===== src/rtl/hazard_scoreboard_if.sv =====
// Decode-stage bundle between the issuing decoder (master) and hazard_scoreboard (slave):
// the decode instruction, pipeline control, and the stall/forwarding decision.
interface hazard_scoreboard_if #(
  parameter int unsigned REG_ADDR_W = 4,
  parameter int unsigned CNT_W      = 16
);
  logic [REG_ADDR_W-1:0] src1;
  logic [REG_ADDR_W-1:0] src2;
  logic                  two_src;
  logic                  issue_valid;
  logic                  issue_wb_en;
  logic                  issue_mem_r_en;
  logic [REG_ADDR_W-1:0] issue_dest;
  logic                  freeze;
  logic                  flush;
  logic                  hazard_detected;
  logic [3:0]            fwd_sel1;
  logic [3:0]            fwd_sel2;
  logic [CNT_W-1:0]      stall_count;

  modport master (
    output src1, src2, two_src, issue_valid, issue_wb_en, issue_mem_r_en, issue_dest,
    output freeze, flush,
    input  hazard_detected, fwd_sel1, fwd_sel2, stall_count
  );

  modport slave (
    input  src1, src2, two_src, issue_valid, issue_wb_en, issue_mem_r_en, issue_dest,
    input  freeze, flush,
    output hazard_detected, fwd_sel1, fwd_sel2, stall_count
  );
endinterface


===== src/rtl/hazard_scoreboard.sv =====
// Tracks in-flight register writebacks and flags decode-stage RAW hazards.
// Define HAZARD_FORWARDING_EN to stall only on load-use and forward everything else.
module hazard_scoreboard #(
  parameter int unsigned REG_ADDR_W = 4,
  parameter int unsigned DEPTH      = 2,
  parameter int unsigned CNT_W      = 16
) (
  input  logic               clk,
  input  logic               rst,
  hazard_scoreboard_if.slave bus
);

  logic [DEPTH-1:0]      valid_q, valid_d;
  logic [DEPTH-1:0]      load_q, load_d;
  logic [REG_ADDR_W-1:0] dest_q [DEPTH];
  logic [REG_ADDR_W-1:0] dest_d [DEPTH];
  logic [CNT_W-1:0]      stall_q, stall_d;

  logic [DEPTH-1:0]      match1, match2;
  logic                  hazard;
  logic [3:0]            fwd1, fwd2;

  always_comb begin
    match1 = '0;
    match2 = '0;
    for (int k = 0; k < int'(DEPTH); k++) begin
      match1[k] = valid_q[k] && (dest_q[k] == bus.src1);
      match2[k] = bus.two_src && valid_q[k] && (dest_q[k] == bus.src2);
    end
  end

`ifdef HAZARD_FORWARDING_EN
  // Only a load in EXE cannot be forwarded in time; everything else bypasses.
  always_comb begin
    hazard = bus.issue_valid && load_q[0] && (match1[0] || match2[0]);
    fwd1   = '0;
    fwd2   = '0;
    if (bus.issue_valid && !hazard) begin
      // Descending scan so the youngest matching stage wins.
      for (int k = int'(DEPTH) - 1; k >= 0; k--) begin
        if (match1[k]) fwd1 = 4'(k + 1);
        if (match2[k]) fwd2 = 4'(k + 1);
      end
    end
  end
`else
  assign hazard = bus.issue_valid && ((|match1) || (|match2));
  assign fwd1   = '0;
  assign fwd2   = '0;
`endif

  assign bus.hazard_detected = hazard;
  assign bus.fwd_sel1        = fwd1;
  assign bus.fwd_sel2        = fwd2;
  assign bus.stall_count     = stall_q;

  always_comb begin
    valid_d = valid_q;
    load_d  = load_q;
    dest_d  = dest_q;
    stall_d = stall_q;
    if (!bus.freeze) begin
      for (int k = 1; k < int'(DEPTH); k++) begin
        valid_d[k] = valid_q[k-1];
        load_d[k]  = load_q[k-1];
        dest_d[k]  = dest_q[k-1];
      end
      // A stalled or squashed instruction leaves a bubble behind it.
      valid_d[0] = bus.issue_valid && bus.issue_wb_en && !hazard && !bus.flush;
      load_d[0]  = bus.issue_mem_r_en;
      dest_d[0]  = bus.issue_dest;
      if (hazard && (stall_q != '1)) begin
        stall_d = stall_q + 1'b1;
      end
    end
  end

  always_ff @(posedge clk or posedge rst) begin
    if (rst) begin
      valid_q <= '0;
      load_q  <= '0;
      stall_q <= '0;
      for (int k = 0; k < int'(DEPTH); k++) begin
        dest_q[k] <= '0;
      end
    end else begin
      valid_q <= valid_d;
      load_q  <= load_d;
      stall_q <= stall_d;
      for (int k = 0; k < int'(DEPTH); k++) begin
        dest_q[k] <= dest_d[k];
      end
    end
  end

endmodule


===== src/flat_wrapper.sv =====
// flat-port wrapper written by rule: the top's interface ports become plain ports
module hazard_scoreboard_flat 
#(
  parameter int unsigned REG_ADDR_W = 4,
  parameter int unsigned DEPTH      = 2,
  parameter int unsigned CNT_W      = 16
)
  (clk, rst, bus_src1, bus_src2, bus_two_src, bus_issue_valid, bus_issue_wb_en, bus_issue_mem_r_en, bus_issue_dest, bus_freeze, bus_flush, bus_hazard_detected, bus_fwd_sel1, bus_fwd_sel2, bus_stall_count);
  hazard_scoreboard_if #(.REG_ADDR_W(REG_ADDR_W), .CNT_W(CNT_W)) bus_i ();
  input  logic clk;
  input  logic rst;
  input wire logic [$bits(bus_i.src1)-1:0] bus_src1;
  input wire logic [$bits(bus_i.src2)-1:0] bus_src2;
  input wire logic [$bits(bus_i.two_src)-1:0] bus_two_src;
  input wire logic [$bits(bus_i.issue_valid)-1:0] bus_issue_valid;
  input wire logic [$bits(bus_i.issue_wb_en)-1:0] bus_issue_wb_en;
  input wire logic [$bits(bus_i.issue_mem_r_en)-1:0] bus_issue_mem_r_en;
  input wire logic [$bits(bus_i.issue_dest)-1:0] bus_issue_dest;
  input wire logic [$bits(bus_i.freeze)-1:0] bus_freeze;
  input wire logic [$bits(bus_i.flush)-1:0] bus_flush;
  output wire logic [$bits(bus_i.hazard_detected)-1:0] bus_hazard_detected;
  output wire logic [$bits(bus_i.fwd_sel1)-1:0] bus_fwd_sel1;
  output wire logic [$bits(bus_i.fwd_sel2)-1:0] bus_fwd_sel2;
  output wire logic [$bits(bus_i.stall_count)-1:0] bus_stall_count;
  assign bus_i.src1 = bus_src1;
  assign bus_i.src2 = bus_src2;
  assign bus_i.two_src = bus_two_src;
  assign bus_i.issue_valid = bus_issue_valid;
  assign bus_i.issue_wb_en = bus_issue_wb_en;
  assign bus_i.issue_mem_r_en = bus_issue_mem_r_en;
  assign bus_i.issue_dest = bus_issue_dest;
  assign bus_i.freeze = bus_freeze;
  assign bus_i.flush = bus_flush;
  assign bus_hazard_detected = bus_i.hazard_detected;
  assign bus_fwd_sel1 = bus_i.fwd_sel1;
  assign bus_fwd_sel2 = bus_i.fwd_sel2;
  assign bus_stall_count = bus_i.stall_count;
  hazard_scoreboard #(.REG_ADDR_W(REG_ADDR_W), .DEPTH(DEPTH), .CNT_W(CNT_W)) u_core (.clk(clk), .rst(rst), .bus(bus_i));
endmodule

===== config.mk =====
export PLATFORM = ihp-sg13g2
export DESIGN_NAME = hazard_scoreboard_flat
export DESIGN_NICKNAME = d
export VERILOG_FILES = /design/src/rtl/hazard_scoreboard_if.sv /design/src/rtl/hazard_scoreboard.sv /design/src/flat_wrapper.sv
export SDC_FILE = /design/constraint.sdc
export NUM_CORES = 1
export LEC_CHECK = 0
export BUFFER_PORTS_ARGS = -buffer_cell sg13g2_buf_2
export CAP_MARGIN = 20
export CORE_MARGIN = 25
export CORE_UTILIZATION = 35
export CTS_CLUSTER_SIZE = 8
export DETAILED_ROUTE_END_ITERATION = 8
export HOLD_SLACK_MARGIN = 0.15
export PLACE_DENSITY = 0.65
export SETUP_SLACK_MARGIN = 0.05
export SYNTH_ARGS = -nofsm -noshare
export SYNTH_HDL_FRONTEND = slang
export SYNTH_SLANG_ARGS = --single-unit

===== constraint.sdc =====
create_clock -name clk -period 2.12 [get_ports clk]
set_input_delay 0 -clock clk [delete_from_list [all_inputs] [get_ports clk]]
set_output_delay 0 -clock clk [all_outputs]
set_load 0.05 [all_outputs]

Yosys cells after proc, flatten, opt, wreduce, memory -nomap -nowiden:

Index checks and enable logic that the tools add are counted.

* reductions and logical operators: 17
* bitwise operators: 1
* add/sub/neg operators: 1
* eq/ne operators: 5

Operators with widths (number)
* 16-bit by 1-bit adder with 16-bit output, second input constant: 1
* 4-bit equality test: 4
* 16-bit != test, second input constant: 1
* 1-bit logical AND: 11
* 2-bit OR reduction: 2
* 1-bit logical NOT: 2
* 2-bit AND reduction: 1
* 1-bit logical OR: 1
* 1-bit NOT: 1

* bits of input ports: 20
* output and inout port bits: 25
* register bits after elaboration: 26
* logic and storage cells: 28

Longest topological paths before layout:

Gate-level depths: netlist (run 1).

* depth after elaboration: 8
* gate-level depth with buffers: 8
* mapped depth without buffers: 6

Worst setup path after synthesis (run 1):

Ideal clock, no wire load.

* path type: reg-to-reg
* start point: register u_core.stall_q[2], in the netlist u_core.bus.stall_count[2]
* end point: register u_core.stall_q[11], in the netlist u_core.bus.stall_count[11]
* setup time: 130 ps
* path slack: 853 ps
* data arrival time: 1137 ps
* clock period less this slack: 1267 ps
* required time: 1990 ps
* stages on the path, launching flop included: 7
* buffers on the path: 0
* cell sequence: dfrbpq_1 > and4_1 > and2_1 > and2_1 > and2_2 > nand4_1 > xnor2_1

* longest elaborated chain between the ends: 3
* elaborated cells between the ends (all ways): 4
* those cells by class: 1 x add/sub; 1 x eq/ne; 2 x reduce/logical

Ends and longest elaborated chain
* start: declaration: RTL line hazard_scoreboard.sv:17 `logic [CNT_W-1:0] stall_q, stall_d;`
* start signal: assignment: RTL line hazard_scoreboard.sv:89 `stall_q <= stall_d;`
* parallel branches: the longest is 3 deep, another holds 16-bit by 1-bit adder with 16-bit output

Several ways; the timed one is not identified.
A chain may end at the register's enable or synchronous reset.

Worst setup path after layout (run 1):

* start point: register u_core.dest_q[5] (netlist name)
* end point: register u_core.stall_q[6], in the netlist u_core.bus.stall_count[6]

* longest elaborated chain between the ends: 7
* elaborated cells between the ends (all ways): 10
* those cells by class: 2 x eq/ne; 8 x reduce/logical

Ends and longest elaborated chain
* start: declaration: RTL line hazard_scoreboard.sv:15 `logic [REG_ADDR_W-1:0] dest_q [DEPTH];`
* start signal: indexed assignment: RTL line hazard_scoreboard.sv:91 `dest_q[k] <= dest_d[k];`
* 4-bit equality test (on tied branches): RTL line hazard_scoreboard.sv:27, hazard_scoreboard.sv:28
* 1-bit logical AND (on tied branches): RTL line hazard_scoreboard.sv:27, hazard_scoreboard.sv:28
* 2-bit OR reduction: RTL line hazard_scoreboard.sv:47 `assign hazard = bus.issue_valid && ((|match1) || (|match2));`
* 1-bit logical OR (*): RTL line hazard_scoreboard.sv:47
* 1-bit logical AND (*): RTL line hazard_scoreboard.sv:47
* 1-bit logical AND (*): RTL line hazard_scoreboard.sv:72 `if (hazard && (stall_q != '1)) begin`
* 2-bit AND reduction (no source line) (*)

Mark *: on every way between the ends. The rest lies on a longest branch, timed or not.

==> flow_summary.ini, run 1 <==
[min_path]
whs_path_depth = 4
hold_class = in2reg

[drt]
finalWirelength_um = 5319
route.detailed.drc = 0
ant_nets = 0
post_drt_wl_per_cell_um = 27.99
vias = 1124
dr.pass1.iters = 4
dr.first_iter.drc_count = 52
avgViaCountPerCell = 5.916

[sta]
fin_setup_tns_ps = 0
setup_ws_ps = 652.7
fanout_violations = 0
rsz0062_at_grt = no
fmax_mhz = 681.5
hold_viol_final = 0
clock_skew_ps = 4.875
slew_headroom_pct = 81.68
holdWs_ps = 249.8
setup_viol = 0
fin_crit_sh_pct = 69.21
slew_violations = 0
period_minus_slack_ps = 1467
worst_pin_slew_ps = 459.3

[placement]
gp_congestion = 0.5203
placedCellCount = 174
placed_cell_area_um2 = 2914
dp_slack_ps = 650.7
port-buffer-count = 35
dp_hpwl_um = 4318

[die]
io_pins = 45
die-width_um = 136.6
start_util_pct = 36.72
tap_cells = 0
rows = 22
die-area_um2 = 18650
coreArea_um2 = 7145
die_y_um = 136.6

[final_layout]
synthToLayoutAreaGrowth_pct = 19.85
fillers = 443
layout_commonest_cell = buf_2
final_cell_mix = 35 x buf_2, 26 x dfrbpq_1, 16 x xnor2_1, 16 x nand4_1, 12 x xor2_1
stdcell_count = 190
design_area_um2 = 3144
drive_gt1_share_pct = 23.16
nNetsFinal = 210
diodes = 0
final_core_util_pct = 44.01

[clock_tree]
cts_tree = done
clk_path_buf_depth = 2
clockRootBuffer = buf_4
cts_resized = 0
cts.htree.levels = 2
clkTransAtPathRegs_ps = 50
numCtsBuffers = 5
cts_sinks = 26
clock_latency_ps = 200

[synth]
synthMuxAreaShare_pct = 8.368
syn-cell-area_um2 = 2624
synth_ff_type = dfrbpq_1
synth_comb_area_leader = simple AND/OR/NAND/NOR gates
synth_seq_cells = 26
yosys_warnings = 1
synth_xor_area_share_pct = 15.49
ys_types = 25
netlist_instances = 135
ys_seq_area_share_pct = 48.55
syn_area_per_cell_um2 = 19.43
yosys.area_share.simple_pct = 20.06
synth-compound-area-share_pct = 1.383

[setup_path]
crit_fanout = 8
worstSetupPathType = reg2reg
crit_path_end_kind = flop
reg2regPathDepth = 7
required_ps = 2190
cp.arrival_ps = 1540
critPathLaunchType = flop

[global_route]
grt.overflow.total = 0
grt_start_max_net_pins = 9
grt_pass1_wl_um = 8236
track_usage_pct = 4.166
antenna_found_initial = 0
grt_pass1_vias = 1239

[power_and_ir_drop]
p_leak_nw = 265.0
power_density_nw_per_um2 = 332.5
peakVddDrop_mv = 2.737
total_power_mw = 1.045

[status]
outcome = finished, final reports clean

[run]
maxCapViolations = 0
[cell families (layout without fill, tap and decap cells)]
group                     after synthesis  count (layout)
and+or+nand+nor                        51              51
AOI/OAI and AO/OA                       3               3
DFF                                    26              26
buffers and inverters                  14              62
muxes                                  12              12
xor gates and xnor gates               28              28
other                                   1               8
[power breakdown]
| group | total (mW) | internal [mW] | switching, mW |
|---|---|---|---|
| Sequential | 0.717 | 0.695 | 0.0229 |
| Clock | 0.199 | 0.0901 | 0.109 |
| Combinational | 0.129 | 0.0593 | 0.0696 |
[final timing paths]
check                                                       start                                endpoint  slack, ps
hold reg to reg            u_core.bus.stall_count[12]$_DFFE_PP0P_  u_core.bus.stall_count[12]$_DFFE_PP0P_        290
setup reg to reg                     u_core.dest_q[5]$_DFFE_PP0N_   u_core.bus.stall_count[6]$_DFFE_PP0P_        650
setup / recovery                     u_core.dest_q[5]$_DFFE_PP0N_   u_core.bus.stall_count[6]$_DFFE_PP0P_        650
min in group asynchronous                                     rst            u_core.dest_q[6]$_DFFE_PP0N_        480
hold / removal                                        bus_two_src           u_core.valid_q[0]$_DFFE_PP0N_        250
max in group asynchronous                                     rst           u_core.valid_q[0]$_DFFE_PP0N_       1220
[flip-flops by register name, summed over array words and instances (netlist names)]
name	cells
u_core.bus.stall_count	16
u_core.dest_q	8
u_core.valid_q	2
[what timing repair did]
item,4_1_cts,5_1_grt
endpoints found under the hold margin,21,0
hold buffers,9,0
setup buffers,0,0
[synthesized netlist by cell type (2+ instances only)]
master / n / area, um^2
xnor2_1: 16 / 232.2
nand4_1: 16 / 174.2
and4_1: 6 / 87.09
mux2_1: 11 / 199.6
xor2_1: 12 / 174.2
nand2_1: 4 / 29.03
nor3_1: 4 / 36.29
inv_1: 2 / 10.89
dfrbpq_1: 26 / 1274
nand3_1: 5 / 45.36
and2_1: 11 / 99.79
buf_1: 9 / 65.32
[metal layers]
metal   up-vias  GRT usage [%]  routed length, um
Metal1      589              -                  -
Metal2      519          10.14               2740
Metal5        -              0                  0
Metal3       16          6.885               2519
Metal4        0              0                 58
[critical path, stage by stage, from the launching register on]
cell	delay, ps
dfrbpq_1	230
xor2_1	150
nor3_1	70
nand3_1	60
nand4_1	410
buf_1	230
nand4_1	90
xnor2_1	100
[final cells by class]
| class | instances | area (um^2) | share of cell area, % |
|---|---|---|---|
| Sequential cell | 26 | 1274 | 40.51 |
| Multi-Input combinational cell | 94 | 1188 | 37.80 |
| Timing Repair Buffer | 53 | 529.8 | 16.85 |
| Clock buffer | 5 | 72.58 | 2.308 |
| Tie cell | 8 | 58.06 | 1.847 |
| Clock inverter | 2 | 10.89 | 0.3462 |
| Inverter | 2 | 10.89 | 0.3462 |
No activity file was read; power rests on OpenSTA's default activity.
==> run 2: changes to the inputs <==
==> constraint.sdc (replaced) <==
create_clock -name clk -period 1.4 [get_ports clk]
set_input_delay 0 -clock clk [delete_from_list [all_inputs] [get_ports clk]]
set_output_delay 0 -clock clk [all_outputs]
set_load 0.05 [all_outputs]
==> flow_summary.ini, run 2 (synthesized netlist as in run 1, its figures left out) <==
[status]
outcome = finished, final reports clean

[power_and_ir_drop]
power.switching_mw = 0.3011
swShare_pct = 18.90
sequentialPowerShare_pct = 68.4
power_density_nw_per_um2 = 492.0
intPower_mw = 1.292
peakVddDrop_mv = 3.292
combPwrFrac_pct = 13.5
total_power_mw = 1.593
p_clk_share_pct = 18.2
p_leak_nw = 263.4

[placement]
port-buffer-count = 35
placedCellCount = 175
dp_hpwl_um = 4231
gp_congestion = 0.5201
dp_slack_ps = -34.73

[drt]
vias = 1153
route.metal3.wl_um = 2596
routed.top_layer = Metal4
wl_metal4_um = 58
dr.pass1.iters = 4
route.detailed.drc = 0
avgViaCountPerCell = 5.883
dr.first_iter.drc_count = 66
post_drt_wl_per_cell_um = 26.83
finalWirelength_um = 5258
metal2Wirelength_um = 2604
ant_nets = 0

[clock_tree]
clock_latency_ps = 190
clockRootBuffer = buf_4
cts_sinks = 26
clkTransAtPathRegs_ps = 50
numCtsBuffers = 5
clk_path_buf_depth = 2
cts_tree = done
cts.htree.levels = 2

[global_route]
grt.overflow.total = 0
grt_start_max_net_pins = 9
grt_pass1_wl_um = 7992
grt_pass1_vias = 1238
track_usage_pct = 3.946
antenna_found_initial = 0

[min_path]
hold_class = in2async

[die]
tap_cells = 0
die_y_um = 136.6
die-width_um = 136.6
rows = 22
start_util_pct = 36.72
die-area_um2 = 18650
io_pins = 45
coreArea_um2 = 7145

[setup_path]
r2r_slack_ps = 130
reg2regPathDepth = 8
critPathLaunchType = flop
crit_fanout = 6
worst_r2r_startpoint = u_core.dest_q[7]$_DFFE_PP0N_
r2r-end = u_core.bus.stall_count[14]$_DFFE_PP0P_
worstSetupPathType = reg2reg
required_ps = 1480
cp.arrival_ps = 1350
crit_path_end_kind = flop

[final_layout]
synthToLayoutAreaGrowth_pct = 23.44
ff_latch_area_um2 = 1283
stdcell_count = 196
drive_gt1_share_pct = 28.06
layout_commonest_cell = buf_2
nNetsFinal = 216
largest_reg_flops = 16
diodes = 0
multi_input_area_um2 = 1203
fillers = 433
final_cell_mix = 37 x buf_2, 21 x dfrbpq_1, 16 x xnor2_1, 16 x nand4_1

[sta]
rsz0062_at_grt = yes
hold_viol_final = 0
fanout_violations = 0
slew_headroom_pct = 90.96
slew_violations = 0
period_minus_slack_ps = 1266
setup_ws_ps = 134.1
fin_crit_sh_pct = 90.42
setup_viol = 0
fmax_mhz = 789.9
worst_pin_slew_ps = 226.7
clock_skew_ps = 3.171

[run]
maxCapViolations = 0
[run 2: cell types whose count changed in the layout (fill, tap and decap cells not counted)]
cell	delta
buf_2	+2
buf_1	+3
dfrbpq_2	+5
dlygate4sd3_1	-1
dfrbpq_1	-5
nor3_1	-2
buf_8	+2
nor3_2	+2
[run 2: power groups by stage]
stage | clock [mW] | combinational [mW] | sequential, mW
3_5_place_dp | 0 | 0.183 | 1.10
5_1_grt | 0.326 | 0.231 | 1.09
4_1_cts | 0.297 | 0.198 | 1.09
3_3_place_gp | 0 | 0.178 | 1.10
2_1_floorplan | 0 | 0.118 | 1.11
6_report | 0.290 | 0.215 | 1.09
[run 2: metal layers]
layer   GRT usage [%]  vias up
Metal1              -      604
Metal2          8.855      539
Metal3          7.100       10
Metal4              0        0
Metal5              0        -
[run 2: area by class of cell]
| class | count | share of cell area (%) |
|---|---|---|
| flip-flops and latches | 26 | 39.61 |
| multi-input cells | 94 | 37.14 |
| repair buffers | 59 | 18.54 |
| clock buffers | 5 | 2.241 |
| tie cells | 8 | 1.793 |
| clock inverters | 2 | 0.3361 |
| inverters | 2 | 0.3361 |
[run 2: worst max-delay path by stage]
stage	start	to	slack, ps	cells past startpoint
2_1_floorplan	u_core.bus.stall_count[2]$_DFFE_PP0P_	u_core.bus.stall_count[11]$_DFFE_PP0P_	130	6
3_3_place_gp	u_core.dest_q[6]$_DFFE_PP0N_	u_core.bus.stall_count[7]$_DFFE_PP0P_	20	8
3_5_place_dp	u_core.dest_q[0]$_DFFE_PP0N_	u_core.bus.stall_count[4]$_DFFE_PP0P_	-30	8
4_1_cts	u_core.dest_q[0]$_DFFE_PP0N_	u_core.bus.stall_count[10]$_DFFE_PP0P_	50	8
5_1_grt	u_core.dest_q[2]$_DFFE_PP0N_	u_core.bus.stall_count[14]$_DFFE_PP0P_	40	8
6_report	u_core.dest_q[7]$_DFFE_PP0N_	u_core.bus.stall_count[14]$_DFFE_PP0P_	130	8
[run 2: critical path: stages, from the launching register on]
cell and delay, ps:
dfrbpq_2 210, xor2_1 120, nor3_2 100, nand4_1 130
nand4_1 90, buf_2 130, buf_2 100, nand4_1 120
mux2_1 160
[run 2: what timing repair did]
item | CTS | global route
setup buffers | 0 | 6
endpoints found under the setup margin | 12 | 15
gates resized for setup | 2 | 13
pin swaps | 0 | 8
hold buffers | 8 | 0
hold endpoints to repair | 17 | 0
[run 2: metrics by stage]
step | TNS (ps) | area (um^2) | hold slack [ps] | utilization [%]
floorplan | 0 | 2674 | 114.9 | -
global placement | 0 | 2921 | 197.2 | 40.88
detailed placement | -130.0 | 2921 | 202.4 | 40.88
CTS | 0 | 3139 | 199.1 | 43.93
global route | 0 | 3239 | 217.5 | 45.33
finish | 0 | 3239 | 188.7 | 45.33
==> run 3: changes to the inputs <==
--- a/config.mk
+++ b/config.mk
@@ -8,11 +8,11 @@
 export BUFFER_PORTS_ARGS = -buffer_cell sg13g2_buf_2
 export CAP_MARGIN = 20
 export CORE_MARGIN = 25
-export CORE_UTILIZATION = 35
+export CORE_UTILIZATION = 53
 export CTS_CLUSTER_SIZE = 8
 export DETAILED_ROUTE_END_ITERATION = 8
 export HOLD_SLACK_MARGIN = 0.15
-export PLACE_DENSITY = 0.65
+export PLACE_DENSITY = 0.9
 export SETUP_SLACK_MARGIN = 0.05
 export SYNTH_ARGS = -nofsm -noshare
 export SYNTH_HDL_FRONTEND = slang
==> flow_summary.ini, run 3 (synthesized netlist as in run 1, its figures left out) <==
[setup_path]
crit_path_end_kind = flop
required_ps = 1480
worstSetupPathType = reg2reg
reg2regPathDepth = 8
r2r_slack_ps = 100
cp.arrival_ps = 1380
r2r-end = u_core.bus.stall_count[14]$_DFFE_PP0P_
crit_fanout = 5
critPathLaunchType = flop
worst_r2r_startpoint = u_core.dest_q[4]$_DFFE_PP0N_

[final_layout]
layout_commonest_cell = buf_2
largest_reg_flops = 16
final_cell_mix = 38 x buf_2, 21 x dfrbpq_1, 16 x xnor2_1, 16 x nand4_1, 12 x xor2_1
final_core_util_pct = 68.77
synthToLayoutAreaGrowth_pct = 24.14
drive_gt1_share_pct = 28.43
diodes = 0
nNetsFinal = 217
stdcell_count = 197

[global_route]
antenna_found_initial = 0
grt_pass1_vias = 1251
track_usage_pct = 5.289
grt_start_max_net_pins = 9
grt_pass1_wl_um = 8323
grt.overflow.total = 0

[placement]
gp_congestion = 0.5215
port-buffer-count = 35
dp_hpwl_um = 4058
placedCellCount = 173
dp_slack_ps = 37.57

[sta]
setup_ws_ps = 102.8
hold_viol_final = 0
fin_setup_tns_ps = 0
period_minus_slack_ps = 1297
fin_crit_sh_pct = 92.66
slew_headroom_pct = 90.60
slew_violations = 0
clock_skew_ps = 5.391
fanout_violations = 0
worst_pin_slew_ps = 235.7
rsz0062_at_grt = no
fmax_mhz = 770.9
setup_viol = 0

[min_path]
min_to = u_core.bus.stall_count[12]$_DFFE_PP0P_
whs_path_depth = 1
min_from = u_core.bus.stall_count[12]$_DFFE_PP0P_
hold_class = reg2reg

[clock_tree]
cts_sinks = 26
clkTransAtPathRegs_ps = 50
clockRootBuffer = buf_4
cts.htree.levels = 2
clock_latency_ps = 200
clk_path_buf_depth = 2
numCtsBuffers = 5
cts_tree = done

[die]
io_pins = 45
coreArea_um2 = 4736
tap_cells = 0
die-area_um2 = 14490
start_util_pct = 55.40
die_y_um = 120.4
die-width_um = 120.4
rows = 18

[drt]
ant_nets = 0
dr.pass1.iters = 4
route.detailed.drc = 0
post_drt_wl_per_cell_um = 27.02
avgViaCountPerCell = 5.898
finalWirelength_um = 5323
vias = 1162
dr.first_iter.drc_count = 74

[run]
maxCapViolations = 0

[power_and_ir_drop]
combPwrFrac_pct = 13.5
power_density_nw_per_um2 = 489.6
p_clk_share_pct = 18.0
swShare_pct = 18.90
intPower_mw = 1.293
power.switching_mw = 0.3014
peakVddDrop_mv = 3.062
sequentialPowerShare_pct = 68.5
p_leak_nw = 114.5

[status]
outcome = finished, final reports clean
==> run 3: metrics by stage <==
step | hold slack, ps | cell area (um^2) | power (mW)
floorplan | 114.9 | 2674 | 1.230
global placement | 194.3 | 2908 | 1.269
detailed placement | 197.5 | 2908 | 1.281
CTS | 270.2 | 3166 | 1.583
global route | 321.2 | 3257 | 1.653
finish | 292.5 | 3257 | 1.595
==> run 3: worst max path at each step <==
stage / startpoint / end / slack [ps] / cells past startpoint
4_1_cts: u_core.dest_q[7]$_DFFE_PP0N_ / u_core.bus.stall_count[11]$_DFFE_PP0P_ / 50 / 8
6_report: u_core.dest_q[4]$_DFFE_PP0N_ / u_core.bus.stall_count[14]$_DFFE_PP0P_ / 100 / 8
5_1_grt: u_core.dest_q[5]$_DFFE_PP0N_ / u_core.bus.stall_count[14]$_DFFE_PP0P_ / 40 / 8
2_1_floorplan: u_core.bus.stall_count[2]$_DFFE_PP0P_ / u_core.bus.stall_count[11]$_DFFE_PP0P_ / 130 / 6
3_3_place_gp: u_core.dest_q[4]$_DFFE_PP0N_ / u_core.bus.stall_count[2]$_DFFE_PP0P_ / 90 / 7
3_5_place_dp: u_core.dest_q[7]$_DFFE_PP0N_ / u_core.bus.stall_count[1]$_DFFE_PP0P_ / 40 / 7
==> run 3: worst max-delay path, cell delays in order (launching register included) <==
cell      delay, ps
dfrbpq_1        220
xor2_1          130
nor3_2           90
nand4_1         110
nand4_1         110
buf_2           120
buf_1           110
nand4_1         130
mux2_1          160
==> run 3: layout make-up <==
type                            count  area (um^2)
Fill cell                         225         1479
Sequential cell                    26         1283
Multi-Input combinational cell     94         1210
Timing Repair Buffer               60        611.5
Clock buffer                        5        72.58
Tie cell                            8        58.06
Clock inverter                      2        10.89
Inverter                            2        10.89
==> run 3: per-layer routing <==
metal   vias up  wire length [um]  track usage (%)
Metal1      603                 -                -
Metal2      535              2905            12.94
Metal3       22              2334            8.698
Metal4        2                80                0
Metal5        -                 4                0
==> run 3: timing repair <==
| action | 4_1_cts | 5_1_grt |
|---|---|---|
| endpoints found under the setup margin | 8 | 12 |
| pin swaps | 1 | 3 |
| setup buffers | 1 | 6 |
| gates cloned | 0 | 0 |
| hold buffers | 10 | 0 |
| gates resized for setup | 2 | 8 |
| endpoints found under the hold margin | 12 | 0 |
==> run 3: power by group through the flow <==
| stage | sequential (mW) | combinational, mW | clock (mW) |
|---|---|---|---|
| 2_1_floorplan | 1.11 | 0.118 | 0 |
| 3_3_place_gp | 1.10 | 0.173 | 0 |
| 3_5_place_dp | 1.10 | 0.180 | 0 |
| 4_1_cts | 1.09 | 0.200 | 0.296 |
| 5_1_grt | 1.10 | 0.232 | 0.325 |
| 6_report | 1.09 | 0.215 | 0.288 |
